===== src/rtl/bcd_time_entry_pkg.sv =====
// ============================================================================
// bcd_time_entry_pkg : shared states, phase selects and BCD limits
// Rev 1.0
// ============================================================================
`default_nettype none

package bcd_time_entry_pkg;

  typedef enum logic [2:0] {
    ST_IDLE         = 3'd0,
    ST_WAIT_TENS    = 3'd1,
    ST_WAIT_ONES    = 3'd2,
    ST_WAIT_CONFIRM = 3'd3,
    ST_CONVERT      = 3'd4,
    ST_CHECK        = 3'd5,
    ST_LOAD         = 3'd6,
    ST_ERROR        = 3'd7
  } state_e;

  localparam logic [1:0] SEL_RED    = 2'd0;
  localparam logic [1:0] SEL_YELLOW = 2'd1;
  localparam logic [1:0] SEL_GREEN  = 2'd2;

  localparam logic [3:0] BCD_MAX = 4'd9;

  // Phase rotation red -> yellow -> green -> red; code 3 is never produced.
  function automatic logic [1:0] next_sel(input logic [1:0] cur);
    case (cur)
      SEL_RED:    return SEL_YELLOW;
      SEL_YELLOW: return SEL_GREEN;
      default:    return SEL_RED;
    endcase
  endfunction

endpackage

`default_nettype wire


===== src/rtl/bcd_time_entry_if.sv =====
// ============================================================================
// bcd_time_entry_if : key inputs and time-register write port of the entry block
// Rev 1.0
// ============================================================================
`default_nettype none

interface bcd_time_entry_if #(
  parameter int TIME_W = 7
) ();

  logic              set_mode;
  logic [3:0]        digit_in;
  logic              key_digit;
  logic              key_enter;
  logic              key_clear;
  logic [TIME_W-1:0] time_out;
  logic [1:0]        sel;
  logic              load;
  logic [3:0]        echo_d1;
  logic [3:0]        echo_d0;
  logic              err;
  logic              busy;

  modport master (
    output set_mode, digit_in, key_digit, key_enter, key_clear,
    input  time_out, sel, load, echo_d1, echo_d0, err, busy
  );

  modport slave (
    input  set_mode, digit_in, key_digit, key_enter, key_clear,
    output time_out, sel, load, echo_d1, echo_d0, err, busy
  );

endinterface

`default_nettype wire


===== src/rtl/bcd_time_entry_key_edge.sv =====
// ============================================================================
// bcd_time_entry_key_edge : one-flop history rising-edge detector for a key
// Rev 1.0
// ============================================================================
`default_nettype none

module bcd_time_entry_key_edge (
  input  wire  clk,
  input  wire  reset,
  input  wire  key,
  output logic key_rise
);

  logic key_q;
  logic key_d;

  assign key_d = key;

  always_ff @(posedge clk) begin
    if (reset) begin
      key_q <= 1'b0;
    end else begin
      key_q <= key_d;
    end
  end

  // Fires in the cycle the key is first seen high, so the FSM reacts on that edge.
  assign key_rise = key & ~key_q;

endmodule

`default_nettype wire


===== src/rtl/bcd_time_entry.sv =====
// ============================================================================
// bcd_time_entry : two-digit BCD entry, serial BCD->binary, range check, phase load
// Rev 1.0
// ============================================================================
`default_nettype none

module bcd_time_entry
  import bcd_time_entry_pkg::*;
#(
  parameter int TIME_W   = 7,
  parameter int MIN_TIME = 1,
  parameter int MAX_TIME = 99
) (
  input  wire              clk,
  input  wire              reset,
  bcd_time_entry_if.slave  bus
);

  logic digit_ev;
  logic enter_ev;
  logic clear_ev;

  bcd_time_entry_key_edge u_edge_digit (.clk(clk), .reset(reset), .key(bus.key_digit), .key_rise(digit_ev));
  bcd_time_entry_key_edge u_edge_enter (.clk(clk), .reset(reset), .key(bus.key_enter), .key_rise(enter_ev));
  bcd_time_entry_key_edge u_edge_clear (.clk(clk), .reset(reset), .key(bus.key_clear), .key_rise(clear_ev));

  state_e            state_q,    state_d;
  logic [3:0]        tens_q,     tens_d;
  logic [3:0]        ones_q,     ones_d;
  logic [3:0]        cnt_q,      cnt_d;
  logic [6:0]        acc_q,      acc_d;
  logic [TIME_W-1:0] time_out_q, time_out_d;
  logic [1:0]        sel_q,      sel_d;
  logic              load_q,     load_d;
  logic              err_q,      err_d;
  logic              busy_q,     busy_d;
  logic [3:0]        echo_d1_q,  echo_d1_d;
  logic [3:0]        echo_d0_q,  echo_d0_d;

  always_comb begin
    state_d    = state_q;
    tens_d     = tens_q;
    ones_d     = ones_q;
    cnt_d      = cnt_q;
    acc_d      = acc_q;
    time_out_d = time_out_q;
    sel_d      = sel_q;
    echo_d1_d  = echo_d1_q;
    echo_d0_d  = echo_d0_q;

    case (state_q)
      // IDLE is only ever occupied while set_mode is low (or straight after
      // reset), so seeing it high here is the set_mode rising edge.
      ST_IDLE: begin
        if (bus.set_mode) begin
          state_d   = ST_WAIT_TENS;
          sel_d     = SEL_RED;
          echo_d1_d = 4'd0;
          echo_d0_d = 4'd0;
        end
      end
      ST_WAIT_TENS: begin
        if (clear_ev) begin
          echo_d1_d = 4'd0;
          echo_d0_d = 4'd0;
        end else if (digit_ev) begin
          if (bus.digit_in > BCD_MAX) begin
            state_d = ST_ERROR;
          end else begin
            tens_d    = bus.digit_in;
            echo_d1_d = bus.digit_in;
            state_d   = ST_WAIT_ONES;
          end
        end
      end
      ST_WAIT_ONES: begin
        if (clear_ev) begin
          echo_d1_d = 4'd0;
          echo_d0_d = 4'd0;
          state_d   = ST_WAIT_TENS;
        end else if (enter_ev) begin
          // Single digit: the digit already captured is really the ones digit.
          ones_d    = tens_q;
          tens_d    = 4'd0;
          echo_d1_d = 4'd0;
          echo_d0_d = tens_q;
          acc_d     = {3'd0, tens_q};
          cnt_d     = 4'd0;
          state_d   = ST_CONVERT;
        end else if (digit_ev) begin
          if (bus.digit_in > BCD_MAX) begin
            state_d = ST_ERROR;
          end else begin
            ones_d    = bus.digit_in;
            echo_d0_d = bus.digit_in;
            state_d   = ST_WAIT_CONFIRM;
          end
        end
      end
      ST_WAIT_CONFIRM: begin
        if (clear_ev) begin
          echo_d1_d = 4'd0;
          echo_d0_d = 4'd0;
          state_d   = ST_WAIT_TENS;
        end else if (enter_ev) begin
          acc_d   = {3'd0, ones_q};
          cnt_d   = tens_q;
          state_d = ST_CONVERT;
        end
      end
      ST_CONVERT: begin
        if (cnt_q == 4'd0) begin
          state_d = ST_CHECK;
        end else begin
          acc_d = acc_q + 7'd10;
          cnt_d = cnt_q - 4'd1;
        end
      end
      ST_CHECK: begin
        if ((int'(acc_q) >= MIN_TIME) && (int'(acc_q) <= MAX_TIME)) begin
          time_out_d = TIME_W'(acc_q);
          state_d    = ST_LOAD;
        end else begin
          state_d = ST_ERROR;
        end
      end
      ST_LOAD: begin
        sel_d     = next_sel(sel_q);
        echo_d1_d = 4'd0;
        echo_d0_d = 4'd0;
        state_d   = ST_WAIT_TENS;
      end
      ST_ERROR: begin
        if (clear_ev) begin
          echo_d1_d = 4'd0;
          echo_d0_d = 4'd0;
          state_d   = ST_WAIT_TENS;
        end
      end
      default: begin
        state_d = ST_IDLE;
      end
    endcase

    // Leaving set mode abandons whatever is in flight, including a pending load.
    if (!bus.set_mode) begin
      state_d   = ST_IDLE;
      echo_d1_d = 4'd0;
      echo_d0_d = 4'd0;
    end

    load_d = (state_d == ST_LOAD);
    err_d  = (state_d == ST_ERROR);
    busy_d = (state_d inside {ST_CONVERT, ST_CHECK, ST_LOAD});
  end

  always_ff @(posedge clk) begin
    if (reset) begin
      state_q    <= ST_IDLE;
      tens_q     <= 4'd0;
      ones_q     <= 4'd0;
      cnt_q      <= 4'd0;
      acc_q      <= 7'd0;
      time_out_q <= '0;
      sel_q      <= SEL_RED;
      load_q     <= 1'b0;
      err_q      <= 1'b0;
      busy_q     <= 1'b0;
      echo_d1_q  <= 4'd0;
      echo_d0_q  <= 4'd0;
    end else begin
      state_q    <= state_d;
      tens_q     <= tens_d;
      ones_q     <= ones_d;
      cnt_q      <= cnt_d;
      acc_q      <= acc_d;
      time_out_q <= time_out_d;
      sel_q      <= sel_d;
      load_q     <= load_d;
      err_q      <= err_d;
      busy_q     <= busy_d;
      echo_d1_q  <= echo_d1_d;
      echo_d0_q  <= echo_d0_d;
    end
  end

  assign bus.time_out = time_out_q;
  assign bus.sel      = sel_q;
  assign bus.load     = load_q;
  assign bus.err      = err_q;
  assign bus.busy     = busy_q;
  assign bus.echo_d1  = echo_d1_q;
  assign bus.echo_d0  = echo_d0_q;

endmodule

`default_nettype wire


===== src/flat_wrapper.sv =====
// flat-port wrapper written by rule: the top's interface ports become plain ports
module bcd_time_entry_flat import bcd_time_entry_pkg::*;
#(
  parameter int TIME_W   = 7,
  parameter int MIN_TIME = 1,
  parameter int MAX_TIME = 99
)
  (clk, reset, bus_set_mode, bus_digit_in, bus_key_digit, bus_key_enter, bus_key_clear, bus_time_out, bus_sel, bus_load, bus_echo_d1, bus_echo_d0, bus_err, bus_busy);
  bcd_time_entry_if #(.TIME_W(TIME_W)) bus_i ();
  input  wire clk;
  input  wire reset;
  input wire logic [$bits(bus_i.set_mode)-1:0] bus_set_mode;
  input wire logic [$bits(bus_i.digit_in)-1:0] bus_digit_in;
  input wire logic [$bits(bus_i.key_digit)-1:0] bus_key_digit;
  input wire logic [$bits(bus_i.key_enter)-1:0] bus_key_enter;
  input wire logic [$bits(bus_i.key_clear)-1:0] bus_key_clear;
  output wire logic [$bits(bus_i.time_out)-1:0] bus_time_out;
  output wire logic [$bits(bus_i.sel)-1:0] bus_sel;
  output wire logic [$bits(bus_i.load)-1:0] bus_load;
  output wire logic [$bits(bus_i.echo_d1)-1:0] bus_echo_d1;
  output wire logic [$bits(bus_i.echo_d0)-1:0] bus_echo_d0;
  output wire logic [$bits(bus_i.err)-1:0] bus_err;
  output wire logic [$bits(bus_i.busy)-1:0] bus_busy;
  assign bus_i.set_mode = bus_set_mode;
  assign bus_i.digit_in = bus_digit_in;
  assign bus_i.key_digit = bus_key_digit;
  assign bus_i.key_enter = bus_key_enter;
  assign bus_i.key_clear = bus_key_clear;
  assign bus_time_out = bus_i.time_out;
  assign bus_sel = bus_i.sel;
  assign bus_load = bus_i.load;
  assign bus_echo_d1 = bus_i.echo_d1;
  assign bus_echo_d0 = bus_i.echo_d0;
  assign bus_err = bus_i.err;
  assign bus_busy = bus_i.busy;
  bcd_time_entry #(.TIME_W(TIME_W), .MIN_TIME(MIN_TIME), .MAX_TIME(MAX_TIME)) u_core (.clk(clk), .reset(reset), .bus(bus_i));
endmodule

===== config.mk =====
export PLATFORM = asap7
export DESIGN_NAME = bcd_time_entry_flat
export DESIGN_NICKNAME = d
export VERILOG_FILES = /design/src/rtl/bcd_time_entry_pkg.sv /design/src/rtl/bcd_time_entry_if.sv /design/src/rtl/bcd_time_entry_key_edge.sv /design/src/rtl/bcd_time_entry.sv /design/src/flat_wrapper.sv
export SDC_FILE = /design/constraint.sdc
export NUM_CORES = 1
export LEC_CHECK = 0
export BUFFER_PORTS_ARGS = -buffer_cell BUFx2_ASAP7_75t_R
export CORE_MARGIN = 0.5
export CORE_UTILIZATION = 65
export CORNER = WC
export CTS_BUF_LIST = BUFx2_ASAP7_75t_R
export CTS_CLUSTER_SIZE = 8
export DETAILED_ROUTE_END_ITERATION = 10
export GPL_ROUTABILITY_DRIVEN = 0
export MAX_ROUTING_LAYER = M5
export PLACE_DENSITY = 0.95
export SETUP_SLACK_MARGIN = 20.0
export SLEW_MARGIN = 40
export SYNTH_ARGS = -nofsm -noshare
export SYNTH_HDL_FRONTEND = slang
export SYNTH_SLANG_ARGS = --single-unit

===== constraint.sdc =====
# times in ps, capacitances in fF
create_clock -name clk -period 895 [get_ports clk]
set_input_delay 89.5 -clock clk [delete_from_list [all_inputs] [get_ports clk]]
set_output_delay 89.5 -clock clk [all_outputs]
set_load 5 [all_outputs]

==> results of run 1 <==
per-layer routing:
layer | vias to the layer above | global-route usage (%) | share of wire (%)
M7 | - | - | 0
M6 | 0 | - | 0
M5 | 0 | 1.951 | 2.1
M4 | 20 | 2.646 | 9.6
M3 | 164 | 22.67 | 51
M2 | 1276 | 23.04 | 36
M1 | 982 | - | -
path summary, 6_finish.rpt:
check,end,slack (ps),cells after the start
worst min register to register,u_core.bus.sel[0],100,1
worst max-delay path,u_core.cnt_q[3],401,5
worst min-delay path,u_core.u_edge_digit.key_q,27,2
worst max register to register,u_core.cnt_q[3],401,5
power by group through the flow:
stage	sequential, mW	clock (mW)	combinational [mW]
final	0.0484	0.0198	0.00868
after CTS	0.0484	0.0197	0.00859
after global routing	0.0485	0.0212	0.00898
after floorplan	0.0500	0	0.00798
after global placement	0.0504	0	0.00848
after detailed placement	0.0504	0	0.00857
synth_stat cells (2+ instances only):
| master | number | area share (%) |
|---|---|---|
| OR2x2 | 3 | 0.73 |
| OR3x1 | 8 | 1.9 |
| BUFx2 | 28 | 5.6 |
| OR4x1 | 4 | 1.1 |
| OA22x2 | 2 | 0.81 |
| NOR2x1 | 19 | 4.6 |
| OA21x2 | 17 | 4.8 |
| AO21x1 | 14 | 3.4 |
| AOI211x1 | 5 | 2.4 |
| AOI21x1 | 3 | 0.97 |
| DFFHQNx1 | 45 | 36 |
| OAI22x1 | 2 | 0.81 |
| AND4x1 | 5 | 1.4 |
| AO32x1 | 3 | 0.97 |
| XNOR2x2 | 2 | 0.89 |
| OA211x2 | 26 | 8.4 |
| BUFx8 | 3 | 1.5 |
| NAND2x1 | 28 | 6.8 |
| NAND3x1 | 2 | 0.89 |
| BUFx6f | 2 | 0.81 |
| AND3x1 | 13 | 3.1 |
| OAI21x1 | 6 | 1.9 |
| INVx1 | 27 | 3.3 |
| AND2x2 | 12 | 2.9 |
| BUFx3 | 3 | 0.73 |
metrics by stage:
stage | hold WS (ps) | instances | setup WS [ps] | area, µm² | total power, mW
4_1_cts | 28.47 | 345 | 407.4 | 37.25 | 0.07667
3_5_place_dp | 101.3 | 338 | 410.5 | 36.76 | 0.05899
5_1_grt | 23.22 | 345 | 392.7 | 37.25 | 0.07872
2_1_floorplan | 91.97 | 291 | 461.7 | 36.16 | 0.05796
6_report | 27.42 | 345 | 401.0 | 37.25 | 0.07687
3_3_place_gp | 95.50 | 338 | 365.3 | 36.73 | 0.05889
kinds of logic after synthesis:
group	share of synthesized area, %
AND/OR/NAND/NOR	24.80
flip-flops	36.29
XOR/XNOR	1.331
buffers and inverters	12.34
AO/OA/AOI/OAI	25.24
flip-flops by register name (all words and copies together) (netlist names), 2 cells and up:
signal and cells:
u_core.tens_q 4, u_core.ones_q 4, u_core.bus.echo_d0 4, u_core.cnt_q 4
u_core.bus.echo_d1 4, u_core.acc_q 7, u_core.bus.time_out 7, u_core.bus.sel 2
u_core.state_q 3
worst max-delay path: stages (launching register included):
cell      delay (ps)
DFFHQNx2         156
INVx1             70
AND4x1            98
OAI21x1           62
OA33x2            69
NOR2x1            17
cell type report:
type / instances / area (µm²)
Fill cell: 265 / 16.68
Multi-Input combinational cell: 181 / 18.57
Timing Repair Buffer: 29 / 2.114
Sequential cell: 45 / 13.14
Inverter: 29 / 1.356
Clock inverter: 1 / 0.05832
Tap cell: 54 / 1.575
Clock buffer: 6 / 0.4374
==> impl_metrics.ini, run 1 <==
[global_route]
grt_max_degree = 24
gr-usage-all-layers_pct = 13.57
grt_pass1_wl_um = 944
grt-ovfl-total = 0
first_global_vias = 2299

[clocking]
clockBufferDepth = 2
postCtsSetupRepairBufs = 0
cts.htree.levels = 2
worstSkewPairLatency_ps = 83
clock-sinks = 45
cts_made_buffers = 5
cts_resized = 0
cts_root_buf = BUFx2
cts_tree = built
clkTransAtPathRegs_ps = 59
ctsHoldBuffers = 0

[power_and_ir_drop]
p_int_mw = 0.05649
clkPwrFrac_pct = 25.7
vdd_drop_max_v = 0.0007670
seq_power_share_pct = 63.0
power.leakage_nw = 489.5
powerDensity_nw_per_um2 = 2063
p_comb_share_pct = 11.3
p_sw_share_pct = 25.88
switchingPower_mw = 0.01989

[logic_synthesis]
avgSynthCellArea_um2 = 0.1243
synth-seq-area-share_pct = 36.29
ys_seq_elements = 45
synthArstFlopShare_pct = 0
synth.distinct_cells = 34
synth_area_um2 = 36.16
synth_fp_nets = 301
netlist_instances = 291
synth_warnings = 1
synthFlopType = DFFHQNx1

[drt]
dr.pass1.iters = 4
drt_iter0_markers = 85
drt-m2-wl_um = 209
wire_per_inst_um = 1.661
vias_per_cell = 7.078
drc = 0
wirelength_um = 573
wl_m3_um = 295
vias = 2442
m4WireLength_um = 55
ant_nets = 0

[timing]
finalCritPeriodShare_pct = 55.20
hold_viol = 0
period_needed_ps = 494.0
slew_headroom_pct = 46.08
finalSetupViolations = 0
setup_tns_ps = 0
clock_skew_ps = 8.637
timing.fmax_ghz = 2.024
drv_slew = 0
rsz0062_at_grt = no
worst_pin_slew_ps = 172.6

[cells_and_area]
drive_gt1_share_pct = 36.43
layout_common_cells = 44 x DFFHQNx1, 35 x BUFx2, 28 x NAND2x1
n_antenna_cell = 0
utilization_pct = 69.07
nNetsFinal = 301
final_common_cell = DFFHQNx1
syn_to_final_growth_pct = 3.025

[worst_hold_path]
hold_path_class = input port to flip-flop
min-delay-start = bus_key_digit

[die]
ioPinCount = 30
rows = 27
die_area_um2 = 71.54
start_util_pct = 67.04
coreArea_um2 = 53.93
fp.dieW_um = 8.458
die_y_um = 8.458

[critical_path]
r2r-start = u_core.state_q[1]
crit_path_start = u_core.state_q[1]
start_kind = flip-flop
arrival_ps = 555
path_class = flip-flop to flip-flop
end_kind = flip-flop
worst_ep_required_time_ps = 956
crit_fanout = 20

[placement]
portBuffers = 29
place_hpwl_um = 429.9

[status]
status = finished, final reports clean

[flow_run]
maxCapViolCount = 0
Power figures use the tool's default switching activity.
==> run 2, diff against run 1 <==
ABC_AREA = 1   (was not set)
CORE_UTILIZATION = 61   (was 65)
PLACE_DENSITY = 0.93   (was 0.95)
clock period = 510 ps   (was 895 ps; I/O delays follow)
==> run 2 against run 1 <==
  * Clock power rose by 84%
  * Fmax rose by 6.9%
  * Sequential share of layout area fell by 5.2 points
  * Highest routed layer unchanged
  * Die area rose by 16%
  * Via count rose by 10%
  * Hold slack got worse by 9.3 ps
  * Combinational power rose by 140%
  * Clock-buffer cell count did not move
  * Total power rose by 85%
  * Non-clock buffer count rose by 11
==> impl_metrics.ini, run 2 <==
[critical_path]
arrival_ps = 522
path_class = flip-flop to flip-flop
crit_fanout = 11
r2r-start = u_core.state_q[1]
r2r_end = u_core.acc_q[3]
worst_r2r_path_depth = 8
worst_ep_required_time_ps = 570
end_kind = flip-flop
r2r_slack_ps = 48
start_kind = flip-flop

[logic_synthesis]
synth.distinct_cells = 30
synth_area_um2 = 39.98
netlist_instances = 326
synth-seq-area-share_pct = 32.82
synthArstFlopShare_pct = 0
ys_seq_elements = 45
yosysTopAreaCell = DFFHQNx1
synth_top_cells_by_count = 45 x DFFHQNx1, 45 x NAND2x1, 43 x INVx1
synth_warnings = 1
ys_top_cells_by_area = DFFHQNx1 33%, AOI21x1 10%, NAND2x1 9.8%
synth.top_cell.area_share_pct = 32.82
synth_fp_nets = 336
synthFlopType = DFFHQNx1
avgSynthCellArea_um2 = 0.1226

[cells_and_area]
final_common_cell = BUFx2
fin_area_um2 = 43.58
syn_to_final_growth_pct = 9.009
drive_gt1_share_pct = 28.93
nNetsFinal = 372
finalNonFillerCells = 421
multi_input_area_um2 = 22.96
n_fill_cell = 309
layout_common_cells = 46 x BUFx2, 45 x NAND2x1, 45 x DFFHQNx1
ff_latch_area_um2 = 13.12
n_antenna_cell = 0

[timing]
rsz0062_at_grt = no
finalCritPeriodShare_pct = 90.65
period_needed_ps = 462.3
timing.fmax_ghz = 2.163
hold_viol = 0
finalSetupViolations = 0
clock_skew_ps = 9.659
worst_pin_slew_ps = 179.0
setup_tns_ps = 0
drv_slew = 0
slew_headroom_pct = 44.06

[clocking]
clockBufferDepth = 2
clkTransAtPathRegs_ps = 64
cts_made_buffers = 5
worstSkewPairLatency_ps = 84
clock-sinks = 45
cts_tree = built
cts_root_buf = BUFx2
cts_resized = 0
cts.htree.levels = 2

[global_route]
first_global_vias = 2576
grt_pass1_wl_um = 1086
gr-usage-m4_pct = 2.178
gr-max-usage-layer = M3
gr-usage-all-layers_pct = 13.62
grt_max_degree = 19
use_m2_pct = 22.32
m3_usage_pct = 23.23
grt-ovfl-total = 0

[die]
coreArea_um2 = 63.00
ioPinCount = 30
fp.dieW_um = 9.095
rows = 29
die_area_um2 = 82.72
die_y_um = 9.095
start_util_pct = 63.46

[placement]
portBuffers = 29
place_hpwl_um = 511.5
dp_cells = 408
post_dp_cell_area_um2 = 42.65

[worst_hold_path]
min-delay-start = bus_key_enter
hold_end = u_core.u_edge_enter.key_q
hold_path_class = input port to flip-flop
hold_depth = 3

[power_and_ir_drop]
p_sw_share_pct = 28.30
finalPower_mw = 0.1422
p_int_mw = 0.1014
clkPwrFrac_pct = 25.7
p_comb_share_pct = 14.6
power.leakage_nw = 567.2
vdd_drop_max_v = 0.001002
switchingPower_mw = 0.04023
powerDensity_nw_per_um2 = 3263
seq_power_share_pct = 59.8

[drt]
m4WireLength_um = 43
dr.pass1.iters = 2
drc = 0
wire_per_inst_um = 1.518
vias = 2685
drt_iter0_markers = 34
wl_m3_um = 348
drt-m2-wl_um = 231
wirelength_um = 639
ant_nets = 0
vias_per_cell = 6.378

[status]
status = finished, final reports clean

[flow_run]
maxCapViolCount = 0
[run 2: cell types whose count changed after synthesis, sizes merged, moves of 9 or more]
| cell | before | now |
|---|---|---|
| OA21 | 17 | 8 |
| BUF | 36 | 11 |
| OA211 | 26 | 1 |
| AND2 | 12 | 22 |
| OAI21 | 6 | 16 |
| NAND2 | 28 | 49 |
| AOI21 | 3 | 35 |
| NOR2 | 19 | 32 |
| INV | 29 | 49 |
[run 2: what timing repair did]
| action | 4_1_cts | 5_1_grt |
|---|---|---|
| hold buffers | 5 | 0 |
| hold endpoints to repair | 4 | 0 |
| setup buffers | 0 | 0 |
[run 2: through the flow]
stage | setup slack (ps) | hold WS (ps) | utilization, %
global placement | 70.46 | 73.09 | 67.67
finish | 47.67 | 18.15 | 69.17
CTS | 50.10 | 17.47 | 69.17
floorplan | 130.7 | 45.36 | -
global route | 28.11 | 13.68 | 69.17
detailed placement | 64.01 | 74.10 | 67.69
[run 2: worst max path at each step]
stage	from	endpoint	slack [ps]
finish	u_core.state_q[1]	u_core.acc_q[3]	48
global placement	u_core.state_q[1]	u_core.acc_q[2]	70
global route	u_core.state_q[1]	u_core.acc_q[2]	28
detailed placement	u_core.state_q[1]	u_core.acc_q[3]	64
floorplan	u_core.state_q[1]	u_core.cnt_q[1]	131
CTS	u_core.state_q[1]	u_core.acc_q[3]	50
[run 2: metal layers]
metal | up-vias | share of wire, %
M7 | - | 0
M6 | 0 | 0
M5 | 0 | 2.2
M4 | 21 | 6.7
M3 | 113 | 54
M2 | 1442 | 36
M1 | 1109 | -
[run 2: logic make-up after synthesis]
group | synth area share [%]
and+or+nand+nor | 31.29
AOI/OAI and AO/OA | 24.14
buffers and inverters | 9.737
DFF | 32.82
xor gates and xnor gates | 2.006
[run 2: cell type report]
class,instances,area share (%)
clock buffers,6,1.004
clock inverters,2,0.3011
inverters,49,5.320
multi-input cells,221,52.69
flip-flops and latches,45,30.11
well taps,58,3.881
repair buffers,40,6.691
[run 2: critical path: stages, from the launching register on]
cell and delay [ps]:
DFFHQNx1 143, INVx5 27, NOR2x2 31, NAND2x2 31, AND2x2 49, NOR2x2 48
BUFx2 61, OAI21x1 22, AOI21x1 24
[run 2: power groups by stage]
stage | Combinational (mW) | Clock [mW] | Sequential [mW]
finish | 0.0207 | 0.0365 | 0.0850
global route | 0.0217 | 0.0386 | 0.0851
CTS | 0.0206 | 0.0366 | 0.0850
detailed placement | 0.0201 | 0 | 0.0885
global placement | 0.0199 | 0 | 0.0884
floorplan | 0.0179 | 0 | 0.0878
==> run 3, diff against run 2 <==
SYNTH_HIERARCHICAL = 1   (was not set)
SYNTH_MINIMUM_KEEP_SIZE = 0   (was not set)
clock period = 430 ps   (was 510 ps; I/O delays follow)
==> run 3 against run 2 <==
  * Sequential power rose by 17%
  * Critical path type unchanged
  * Largest power group unchanged
  * Clock power rose by 28%
  * Core utilization rose by 3.1 points
  * Non-clock buffer count rose by 16
==> impl_metrics.ini, run 3 <==
[status]
status = finished, final reports clean

[clocking]
clock-sinks = 45
clockBufferDepth = 2
cts_tree = built
cts_made_buffers = 5
clkTransAtPathRegs_ps = 73
cts_root_buf = BUFx2
worstSkewPairLatency_ps = 88
cts.htree.levels = 2

[critical_path]
worst_r2r_path_depth = 8
crit_slowest_cell = DFFHQNx1
worst_ep_required_time_ps = 495
crit_chain = BUFx3, NAND3x2, NOR2x1, AOI21x1, INVx1, NOR2x1, NAND2x1, AOI21x1
crit_fanout = 5
end_kind = flip-flop
slowest_delay_ps = 103
path_class = flip-flop to flip-flop
start_kind = flip-flop
arrival_ps = 463

[placement]
portBuffers = 29
place_hpwl_um = 537.8
place_worst_setup_slack_ps = 18.81

[cells_and_area]
drive_gt1_share_pct = 33.88
syn_to_final_growth_pct = 13.65
n_antenna_cell = 0
final_common_cell = BUFx2
layout_common_cells = 51 x BUFx2, 45 x DFFHQNx1, 42 x INVx1
utilization_pct = 72.27
nNetsFinal = 378

[power_and_ir_drop]
p_int_mw = 0.1206
clkPwrFrac_pct = 27.3
power.leakage_nw = 617.8
powerDensity_nw_per_um2 = 3766
switchingPower_mw = 0.05028
p_comb_share_pct = 14.6
vdd_drop_max_v = 0.001323
seq_power_share_pct = 58.1
p_sw_share_pct = 29.32
finalPower_mw = 0.1715

[timing]
finalSetupViolations = 0
setup_tns_ps = 0
timing.fmax_ghz = 2.509
hold_ws_ps = 16.23
clock_skew_ps = 10.79
period_needed_ps = 398.5
finalCritPeriodShare_pct = 92.68
slew_headroom_pct = 50.02
hold_viol = 0
rsz0062_at_grt = yes
finalWorstSetupSlack_ps = 31.46
drv_slew = 0
worst_pin_slew_ps = 159.9

[logic_synthesis]
synthFlopType = DFFHQNx1
ys_top_cells_by_area = DFFHQNx1 33%, AOI21x1 9.0%, NOR2x1 9.0%
synth_top_cells_by_count = 45 x DFFHQNx1, 43 x INVx1, 41 x NOR2x1
post-synth-top-count-cell = DFFHQNx1
netlist_instances = 317
synth_fp_nets = 327
avgSynthCellArea_um2 = 0.1264
synth_warnings = 36
synthArstFlopShare_pct = 0
synth_area_um2 = 40.07
synth.distinct_cells = 33
synth.top_cell.area_share_pct = 32.75
synth-seq-area-share_pct = 32.75
yosysTopAreaCell = DFFHQNx1
ys_seq_elements = 45

[worst_hold_path]
hold_depth = 5
hold_path_class = input port to flip-flop

[die]
fp.dieW_um = 9.104
ioPinCount = 30
die_area_um2 = 82.88
coreArea_um2 = 63.00
die_y_um = 9.104
rows = 29
start_util_pct = 63.60

[drt]
drt_iter0_markers = 25
vias_per_cell = 6.272
drt-m2-wl_um = 263
wl_m3_um = 345
drc = 0
ant_nets = 0
wirelength_um = 687
wire_per_inst_um = 1.609
m4WireLength_um = 65
dr.pass1.iters = 3
vias = 2678

[global_route]
first_global_vias = 2568
grt_max_degree = 18
m3_usage_pct = 22.31
grt-ovfl-total = 0
gr-max-usage-layer = M2
use_m2_pct = 24.93
gr-usage-m4_pct = 4.016
gr-usage-all-layers_pct = 14.34
grt_pass1_wl_um = 1133

[flow_run]
maxCapViolCount = 0
-- run 3: changes by cell type after synthesis, moves of 4 or more --
cell / delta
NAND2x1: -20
OAI21x1: +5
AOI21x1: -4
AND2x4: +4
OR3x1: -6
NOR2x1: +13
AND2x2: -8
-- run 3: final timing paths --
path                           from                endpoint  slack, ps
min reg2reg  u_core/bus.time_out[2]  u_core/bus.time_out[2]         77
min                    bus_set_mode         u_core/bus.busy         16
max               u_core/state_q[0]         u_core/bus.busy         31
max reg2reg       u_core/state_q[0]         u_core/bus.busy         31
-- run 3: power by group through the flow --
stage | Sequential, mW | Combinational [mW] | Clock (mW)
2_1_floorplan | 0.104 | 0.0202 | 0
3_3_place_gp | 0.104 | 0.0231 | 0
4_1_cts | 0.0996 | 0.0246 | 0.0466
5_1_grt | 0.0997 | 0.0261 | 0.0492
3_5_place_dp | 0.104 | 0.0234 | 0
6_report | 0.0996 | 0.0251 | 0.0468
-- run 3: routing by layer --
metal  vias up  share of wire, %
M1        1106                 -
M2        1430                38
M3         121                50
M4          21               9.5
M5           0               1.7
M6           0                 0
M7           -                 0
-- run 3: layout make-up --
type / count / area (µm²)
sequential: 45 / 13.12
tap: 58 / 1.691
fill: 304 / 17.47
inverter: 52 / 2.566
multi-input combinational: 208 / 23.01
timing repair buffer: 56 / 4.520
clock inverter: 3 / 0.2624
clock buffer: 5 / 0.3645
-- run 3: worst max-delay path: cells and delay by family, from the launching register on --
kind	cells	cell delay (ps)
AND/OR/NAND/NOR	4	122
AO/OA/AOI/OAI	2	68
buffers and inverters	2	81
flip-flops	1	103
-- run 3: what timing repair did --
item                                    CTS  global route
pin swaps                                 2             2
gates cloned                              0             0
hold buffers                              7             0
endpoints found under the setup margin   13            20
setup buffers                             4             1
endpoints found under the hold margin     4             0
gates resized for setup                   0             7
-- run 3: kinds of logic (layout without fill, tap and decap cells) --
| logic type | Yosys count | count (layout) | share of synthesized area [%] |
|---|---|---|---|
| DFF | 45 | 45 | 32.75 |
| AOI/OAI and AO/OA | 91 | 91 | 25.62 |
| xor gates and xnor gates | 6 | 6 | 2.402 |
| and+or+nand+nor | 111 | 111 | 28.97 |
| buffers and inverters | 64 | 116 | 10.26 |
-- run 3: stage by stage --
| stage | cells | area, µm² |
|---|---|---|
| 3_3_place_gp | 407 | 43.70 |
| 5_1_grt | 427 | 45.53 |
| 4_1_cts | 426 | 45.23 |
| 3_5_place_dp | 407 | 43.70 |
| 2_1_floorplan | 317 | 40.07 |
| 6_report | 427 | 45.53 |
